$ cat config.mk
export PLATFORM = ihp-sg13g2
export DESIGN_NAME = buffer_chain_rx
export DESIGN_NICKNAME = d
export VERILOG_FILES = /design/src/rtl/buffer_chain_rx.sv
export SDC_FILE = /design/constraint.sdc
export NUM_CORES = 1
export LEC_CHECK = 0
export ABC_CLOCK_PERIOD_IN_PS = 1700
export BUFFER_PORTS_ARGS = -buffer_cell sg13g2_buf_2
export CORE_ASPECT_RATIO = 1.2
export CORE_MARGIN = 30
export CORE_UTILIZATION = 48
export CTS_CLUSTER_SIZE = 8
export DETAILED_ROUTE_END_ITERATION = 8
export PLACE_DENSITY = 0.76
export SLEW_MARGIN = 10
export SYNTH_ARGS = -nofsm -noshare
export SYNTH_HDL_FRONTEND = slang
export SYNTH_SLANG_ARGS = --single-unit
$ cat constraint.sdc
create_clock -name clk -period 1.7 [get_ports clk]
set_clock_uncertainty 0.2 [all_clocks]
set_input_delay 0.17 -clock clk [delete_from_list [all_inputs] [get_ports clk]]
set_output_delay 0.17 -clock clk [all_outputs]
set_load 0.02 [all_outputs]
$ cat src/rtl/buffer_chain_rx.sv
// Receive-end terminator of a buffering chain: DEPTH-entry circular FIFO between two valid/ready ports.
// Optional parity screening on the input word is enabled by defining BUFFER_CHAIN_RX_PARITY_EN.
module buffer_chain_rx #(
   parameter int WIDTH = 8,
   parameter int DEPTH = 4,
   parameter int AW    = $clog2(DEPTH)
) (
   input  logic             clk,
   input  logic             rst_n,
   input  logic             in_valid,
   input  logic [WIDTH-1:0] in_data,
   input  logic             in_par,
   output logic             in_ready,
   output logic             out_valid,
   output logic [WIDTH-1:0] out_data,
   input  logic             out_ready,
   output logic [AW:0]      count,
   output logic             ovf,
   output logic             par_err
);

   localparam logic [AW:0] FULL = (AW+1)'(DEPTH);

   logic [WIDTH-1:0] mem [DEPTH];
   logic [AW-1:0]    wp;
   logic [AW-1:0]    rp;
   logic [AW:0]      cnt;
   logic             run;
   logic             ovf_q;
   logic             full;
   logic             empty;
   logic             accept;
   logic             push;
   logic             pop;
   logic             par_ok;

   assign full      = (cnt == FULL);
   assign empty     = (cnt == '0);
   // run holds in_ready low until the first edge after reset release
   assign in_ready  = run && !full;
   assign out_valid = !empty;
   assign accept    = in_valid && in_ready;
   assign push      = accept && par_ok;
   assign pop       = out_valid && out_ready;
   assign out_data  = empty ? '0 : mem[rp];
   assign count     = cnt;
   assign ovf       = ovf_q;

`ifdef BUFFER_CHAIN_RX_PARITY_EN
   logic perr_q;

   assign par_ok  = ~^{in_data, in_par};
   assign par_err = perr_q;

   always_ff @(posedge clk or negedge rst_n) begin
      if (!rst_n) begin
         perr_q <= 1'b0;
      end else if (accept && !par_ok) begin
         perr_q <= 1'b1;
      end
   end
`else
   logic unused_par;

   assign unused_par = in_par;
   assign par_ok     = 1'b1;
   assign par_err    = 1'b0;
`endif

   always_ff @(posedge clk) begin
      if (push) begin
         mem[wp] <= in_data;
      end
   end

   always_ff @(posedge clk or negedge rst_n) begin
      if (!rst_n) begin
         run   <= 1'b0;
         wp    <= '0;
         rp    <= '0;
         cnt   <= '0;
         ovf_q <= 1'b0;
      end else begin
         run <= 1'b1;
         if (push) begin
            wp <= wp + 1'b1;
         end
         if (pop) begin
            rp <= rp + 1'b1;
         end
         case ({push, pop})
            2'b10:   cnt <= cnt + 1'b1;
            2'b01:   cnt <= cnt - 1'b1;
            default: cnt <= cnt;
         endcase
         if (in_valid && full) begin
            ovf_q <= 1'b1;
         end
      end
   end

endmodule

Word-level counts from Yosys, hierarchy flattened

Memory sizes are Yosys's and may differ from the RTL's.
Cells that the tools add are included.

Memory bits (read-only): 0
Bits in registers: 9
RAM bits: 32
Bits in latches: 0
Memories: 1

Multiplexer cells: 4
Add/sub/neg operators: 4
Shift operators: 0
Multipliers: 0
Reduce and logical (&&, ||, !) cells: 8
Div/mod/pow operators: 0
Equality and inequality tests: 3
Bitwise operators: 0
Order comparisons: 0

Memory list:

| name | words | bits a word | read ports | clocked after memory_dff | wr ports | RTL line | RTL |
|---|---|---|---|---|---|---|---|
| mem  | 4     | 8           | 1          | 0                        | 1        | 24       | `logic [WIDTH-1:0] mem [DEPTH];` |

Operator list:

| operator                                         | count |
|---|---|
| 2-to-1 mux 8 bit                                 | 1 |
| one-hot mux 3 bit (2 select lines)               | 1 |
| adder 2 x 1 -> 2 bit, second input constant      | 2 |
| logical AND 1 bit                                | 4 |
| adder 3 x 1 -> 3 bit, second input constant      | 1 |
| == test 3 bit, second input constant             | 1 |
| zero test 3 bit                                  | 1 |
| subtractor 3 x 1 -> 3 bit, second input constant | 1 |
| == test 2 x 1 -> 1 bit, second input constant    | 1 |
| == test 2 bit, second input constant             | 1 |
| zero test 1 bit                                  | 2 |
| 2-to-1 mux 1 bit                                 | 2 |
| nonzero test 2 bit                               | 1 |

Longest topological paths before layout

Gate-level depths: netlist of the first run.

Depth in word-level cells: 6
Depth in mapped cells: 6
Depth with buffers taken out: 4

Worst setup path before layout of the first run

No wires, ideal clock.

Path type: reg2reg
Start: register cnt[1] (netlist: count[1])
End: memory mem[0][0]
Data arrival time: 1057 ps
Path buffers: 1
Data required time: 1378 ps
Setup slack: 320 ps
Stages on the path, launching flop included: 6
Cells stage by stage: dfrbpq_1 > buf_8 > nor2_2 > and2_2 > nor4_2 > mux2_1

Longest elaborated chain between the ends: 6

RTL lines:

| item                                   | RTL line | RTL |
|---|---|---|
| start: declaration                     | 27       | `logic [AW:0] cnt;` |
| start signal: assignment               | 92       | `2'b10: cnt <= cnt + 1'b1;` |
| start signal: assignment               | 93       | `2'b01: cnt <= cnt - 1'b1;` |
| start signal: assignment               | 94       | `default: cnt <= cnt;` |
| == test 3 bit                          | 37       | `assign full = (cnt == FULL);` |
| zero test 1 bit                        | 40       | `assign in_ready = run && !full;` |
| logical AND 1 bit                      | 40       |  |
| logical AND 1 bit                      | 42       | `assign accept = in_valid && in_ready;` |
| 2-to-1 mux 1 bit                       | 71       | `if (push) begin` |
| 2-to-1 mux 1 bit (implied by the code) | 72       | `mem[wp] <= in_data;` |
| end: declaration                       | 24       |  |

No other way between the ends.

Worst setup path after layout of the first run

Start: register cnt[1] (netlist: count[1])
End: output port out_data[2]

Longest elaborated chain between the ends: 2

RTL lines:

| item             | RTL line | RTL |
|---|---|---|
| zero test 3 bit  | 38       | `assign empty = (cnt == '0);` |
| 2-to-1 mux 8 bit | 45       | `assign out_data = empty ? '0 : mem[rp];` |
| end: declaration | 15       | `output logic [WIDTH-1:0] out_data,` |

No other way between the ends.

==> out/metrics.cfg, run 1 <==
[die]
die_h_um = 153
fp-row-count = 24
die_x_um = 138
taps = 0
die_area_um2 = 21100
initial_core_util = 0.497
io_pins = 28
core-area_um2 = 7010

[layout]
finalNonFillerCells = 224
drive_above_1_share = 0.179
n_antenna_cell = 0
nNetsFinal = 232
area.growth.synth_to_final_pct = 22.4

[clock_network]
root_buffer = buf_4
cts-buffers-inserted = 9
tritoncts = done
htree_levels = 3
cts_setup_buffers = 0
clock_latency_ns = 0.23
cts.sinks = 41
postCtsResizedCells = 0
cts_buffer_depth = 2
hold_buffers = 10
path_clk_slew_ns = 0.04

[placed_design]
dp_cells = 198
gp_congestion = 0.506
dp_hpwl_um = 4510
port_buffers = 25

[sta]
finalCritPeriodShare = 0.923
tightestPinTransition_ns = 0.281
timing.setup.tns_ns = 0
fin_crit_ns = 1.57
drv_slew = 0
setup_viol = 0
finalHoldViolCount = 0
max_freq_mhz = 637
rsz0062_at_grt = false
drv_fanout = 0
maxSlewHeadroom = 0.888

[global_routing]
grt_pass1_wl_um = 9240
antenna_found_initial = 0
grt_overflow = 0
grt-busiest-layer = Metal2
grt_util_all_layers = 0.0397
grt_pass1_vias = 1323
grt_max_degree = 9
grtUsagemetal4 = 0
globalRoutemetal3Util = 0.0556
grtUsagemetal2 = 0.110

[detailed_routing]
wl_per_cell_um = 26.8
metal2Wirelength_um = 3510
vias = 1265
dr_wl_metal4_um = 110
finalWirelength_um = 5990
first_pass_iters = 4
drt-initial-drc-count = 77
wl_metal3_um = 2370
route.detailed.drc = 0
antenna_left = 0
drt-vias-per-instance = 5.65

[yosys]
avgSynthCellArea_um2 = 24.7
synthTopCellsByCount = dfrbpq_1, mux2_1, nor2b_1, mux4_1
yosysSeqAreaShare = 0.576
synth_area_leaders = dfrbpq_1, mux2_1, mux4_1
yosysWarnings = 1
syn_area_um2 = 3490
syn_inst = 141
yosysTopAreaCellShare = 0.576
yosysTopAreaCell = dfrbpq_1
synth_most_common_cell = dfrbpq_1
synth_cell_types = 29
ys_ff_latch = 41
synth_flop_cell = dfrbpq_1

[critical_path]
worstPathArrival_ns = 1.20
cp_cell_sequence = buf_1, nor3_2, buf_1, nor2b_1, buf_2
endpoint_kind = primary output
cpPeakStageDelay_ns = 0.24
crit_type = reg -> out
startpoint_type = flop
cp_common_cell = buf_1
cp.required_ns = 1.33
cpMaxStageDelayCell = nor3_2
crit_path_max_fanout = 8

[job]
cap_violations = 0

[power]
peakVddDrop_v = 0.00360
pwr_density_cell_nw_per_um2 = 831
leakage_nw = 201

[hold_path]
worstHoldPathType = in -> reg

[status]
status = finished clean

-- worst max-delay path, delay by kind of cell (launching register included) --
kind          cells  cell delay (ns)
flops             1             0.19
buf+inv           3             0.47
simple gates      2             0.31
-- report_power, final --
group / internal [mW] / total, mW / switching [mW]
Combinational: 0.643 / 1.01 / 0.365
Clock: 0.207 / 0.432 / 0.225
Sequential: 1.91 / 2.11 / 0.197
-- final timing paths --
kind / start / to / slack (ns) / depth (start not counted)
worst max-delay path: count[1] / out_data[2] / 0.13 / 5
worst min-delay path: out_ready / count[0] / 0.04 / 4
worst max register to register: count[0] / mem[0][1] / 0.30 / 5
worst min register to register: ovf / ovf / 0.10 / 1
max in group asynchronous: rst_n / rp[1] / 0.77 / 3
min in group asynchronous: rst_n / count[0] / 0.31 / 2
-- per-stage QoR --
step | setup WS (ns) | total power [mW] | cell area (um^2) | utilization | hold slack, ns
2_1_floorplan | 0.320 | 2.84 | 3720 | - | 0.0670
3_3_place_gp | 0.344 | 3.08 | 3940 | 0.561 | 0.0722
3_5_place_dp | 0.318 | 3.13 | 3940 | 0.561 | 0.0846
4_1_cts | 0.100 | 3.58 | 4270 | 0.609 | 0.0149
5_1_grt | 0.0183 | 3.70 | 4270 | 0.609 | 0.0313
6_report | 0.131 | 3.55 | 4270 | 0.609 | 0.0387
-- metal layers --
metal / vias up / part of all wire
Metal1: 674 / -
Metal2: 560 / 0.59
Metal3: 31 / 0.40
Metal4: 0 / 0.018
Metal5: - / 0
-- cell usage in the layout, fill, tap and decap left out, types with 6 or more instances in the layout --
master,n
inv_1,11
buf_4,10
mux4_1,8
tiehi,33
dfrbpq_1,41
mux2_1,32
dlygate4sd3_1,10
buf_2,25
buf_1,6
nor2b_1,9
-- layout make-up --
cell class | count | area [um^2]
timing repair buffer | 42 | 448
clock inverter | 7 | 38.1
multi-input combinational | 87 | 1370
sequential | 41 | 2010
fill | 339 | 2740
tie | 34 | 247
inverter | 4 | 21.8
clock buffer | 9 | 131
-- flip-flops by register name, indices dropped and copies added (netlist names) --
| register | cells |
|---|---|
| count | 3 |
| run | 1 |
| rp | 2 |
| ovf | 1 |
| mem | 32 |
| wp | 2 |
-- logic make-up after synthesis --
kind of cell	after synthesis	share of synthesized area
AND/OR/NAND/NOR	32	0.0921
XOR/XNOR	4	0.0166
flip-flops	41	0.576
buffers and inverters	11	0.0260
other	2	0.00416
AO/OA/AOI/OAI	11	0.0312
multiplexers	40	0.254
No activity file was read; power rests on OpenSTA's default activity.
==> run 2, diff against run 1 <==
--- a/config.mk
+++ b/config.mk
@@ -7,12 +7,14 @@
 export LEC_CHECK = 0
 export ABC_CLOCK_PERIOD_IN_PS = 1700
 export BUFFER_PORTS_ARGS = -buffer_cell sg13g2_buf_2
+export CELL_PAD_IN_SITES_DETAIL_PLACEMENT = 0
+export CELL_PAD_IN_SITES_GLOBAL_PLACEMENT = 1
 export CORE_ASPECT_RATIO = 1.2
 export CORE_MARGIN = 30
 export CORE_UTILIZATION = 48
 export CTS_CLUSTER_SIZE = 8
 export DETAILED_ROUTE_END_ITERATION = 8
-export PLACE_DENSITY = 0.76
+export PLACE_DENSITY = 0.87
 export SLEW_MARGIN = 10
 export SYNTH_ARGS = -nofsm -noshare
 export SYNTH_HDL_FRONTEND = slang
==> run 2 against run 1 <==
Effect of this change: count of clock-buffer cells in the layout unchanged; die area unchanged; power is 0.25% higher; non-clock buffer count up 1; register-to-register slack lost 0.03 ns; flip-flop and latch count is the same; critical path depth unchanged; largest cell class unchanged; highest routed layer unchanged.
==> out/metrics.cfg, run 2 (synthesized netlist as in run 1, its figures left out) <==
[status]
status = finished clean  ; unchanged

[layout]
regMostFlops = mem  ; unchanged
area.growth.synth_to_final_pct = 22.9  ; was 22.4%
largest_reg_flops = 32  ; unchanged
n_antenna_cell = 0  ; unchanged
layout_common_cells = dfrbpq_1, tiehi, mux2_1  ; unchanged
final_util = 0.611  ; was 0.609
nNetsFinal = 233  ; was 232
final_common_cell = dfrbpq_1  ; unchanged
drive_above_1_share = 0.182  ; was 0.179

[critical_path]
startpoint_type = flop  ; unchanged
cpPeakStageDelay_ns = 0.33  ; was 0.24 ns
cp_common_cell = buf_1  ; unchanged
endpoint_kind = primary output  ; unchanged
crit_type = reg -> out  ; unchanged
cp_cell_sequence = buf_1, nor3_2, buf_1, nor2b_1, buf_2  ; unchanged
cpMaxStageDelayCell = nor3_2  ; unchanged
worstPathArrival_ns = 1.20  ; about the same
crit_path_max_fanout = 8  ; unchanged
cp.required_ns = 1.33  ; about the same

[hold_path]
worstHoldPathType = in -> reg  ; unchanged

[sta]
fin_crit_ns = 1.57  ; about the same
finalCritPeriodShare = 0.924  ; was 0.923
finalHoldViolCount = 0  ; unchanged
max_freq_mhz = 637  ; about the same
timing.setup.tns_ns = 0  ; unchanged
postLayoutSetupSlackWorst_ns = 0.130  ; was 0.131 ns
rsz0062_at_grt = false  ; unchanged
drv_fanout = 0  ; unchanged
maxSlewHeadroom = 0.860  ; was 0.888
drv_slew = 0  ; unchanged
tightestPinTransition_ns = 0.352  ; was 0.281 ns
setup_viol = 0  ; unchanged

[clock_network]
clock_latency_ns = 0.22  ; was 0.23 ns
htree_levels = 3  ; unchanged
cts_buffer_depth = 2  ; unchanged
root_buffer = buf_4  ; unchanged
path_clk_slew_ns = 0.04  ; about the same
cts.sinks = 41  ; unchanged
cts_setup_buffers = 0  ; unchanged
cts-buffers-inserted = 9  ; unchanged
tritoncts = done  ; unchanged

[global_routing]
grt_pass1_wl_um = 9020  ; was 9240 um
grt_overflow = 0  ; unchanged
antenna_found_initial = 0  ; unchanged
grt_pass1_vias = 1337  ; was 1323
globalRoutemetal3Util = 0.0585  ; was 0.0556
grtUsagemetal2 = 0.105  ; was 0.110
grtUsagemetal4 = 0  ; unchanged
grt_max_degree = 9  ; unchanged
grt_util_all_layers = 0.0394  ; was 0.0397
grt-busiest-layer = Metal2  ; unchanged

[die]
die_h_um = 153  ; unchanged
initial_core_util = 0.497  ; unchanged
die_x_um = 138  ; unchanged
die_area_um2 = 21100  ; unchanged
fp-row-count = 24  ; unchanged
taps = 0  ; unchanged
io_pins = 28  ; unchanged
core-area_um2 = 7010  ; unchanged

[detailed_routing]
antenna_left = 0  ; unchanged
drt-initial-drc-count = 63  ; was 77
drt-vias-per-instance = 5.49  ; was 5.65
wl_per_cell_um = 26.4  ; was 26.8 um
finalWirelength_um = 5950  ; was 5990 um
vias = 1236  ; was 1265
first_pass_iters = 3  ; was 4
route.detailed.drc = 0  ; unchanged

[job]
cap_violations = 0  ; unchanged

[power]
leakage_nw = 196  ; was 201 nW
pwr_density_cell_nw_per_um2 = 829  ; was 831 nW/um^2
peakVddDrop_v = 0.00594  ; was 0.00360 V

[placed_design]
place_ws_ns = 0.260  ; was 0.318 ns
dp_hpwl_um = 4530  ; was 4510 um
gp_congestion = 0.505  ; was 0.506
port_buffers = 25  ; unchanged

-- run 2: cell count changes in the layout (fill, tap and decap cells not counted), sizes merged --
cell,previous run,this run
buf,41,42
-- run 2: path summary, 6_finish.rpt --
path                            startpoint     endpoint  slack, ns  cells past startpoint
min in group asynchronous            rst_n          ovf       0.32                      2
worst min register to register         ovf          ovf       0.08                      1
worst max register to register    count[0]    mem[0][6]       0.27                      5
worst max-delay path              count[1]  out_data[6]       0.13                      5
worst min-delay path             out_ready     count[0]       0.03                      4
max in group asynchronous            rst_n        rp[0]       0.79                      3
-- run 2: cell type report --
cell class | count | area [um^2]
Clock inverter | 7 | 38.1
Tie cell | 34 | 247
Inverter | 4 | 21.8
Sequential cell | 41 | 2010
Timing Repair Buffer | 43 | 466
Multi-Input combinational cell | 87 | 1370
Fill cell | 357 | 2730
Clock buffer | 9 | 131
-- run 2: timing repair --
| action | CTS | global route |
|---|---|---|
| hold buffers | 10 | 0 |
| resized for setup | 0 | 0 |
| hold endpoints to repair | 37 | 0 |
-- run 2: routing by layer --
metal	vias up	wire [um]
Metal1	672	-
Metal2	552	3420
Metal3	12	2500
Metal4	0	31
Metal5	-	0
-- run 2: critical path, delay by kind of cell (launching register included) --
kind	cells	cell delay, ns
buf+inv	3	0.42
flops	1	0.19
simple gates	2	0.37
-- run 2: where the power goes --
part           switching [mW]  total, mW  internal (mW)
clock network           0.222      0.429          0.207
registers               0.194       2.10           1.91
logic                   0.370       1.02          0.654
-- run 2: per-stage QoR --
stage / power [mW] / hold slack (ns) / std cells / cell area (um^2)
global route: 3.72 / 0.0312 / 225 / 4290
finish: 3.55 / 0.0349 / 225 / 4290
global placement: 3.09 / 0.0720 / 199 / 3950
CTS: 3.59 / 0.0221 / 225 / 4290
floorplan: 2.84 / 0.0670 / 173 / 3720
detailed placement: 3.14 / 0.0784 / 199 / 3950
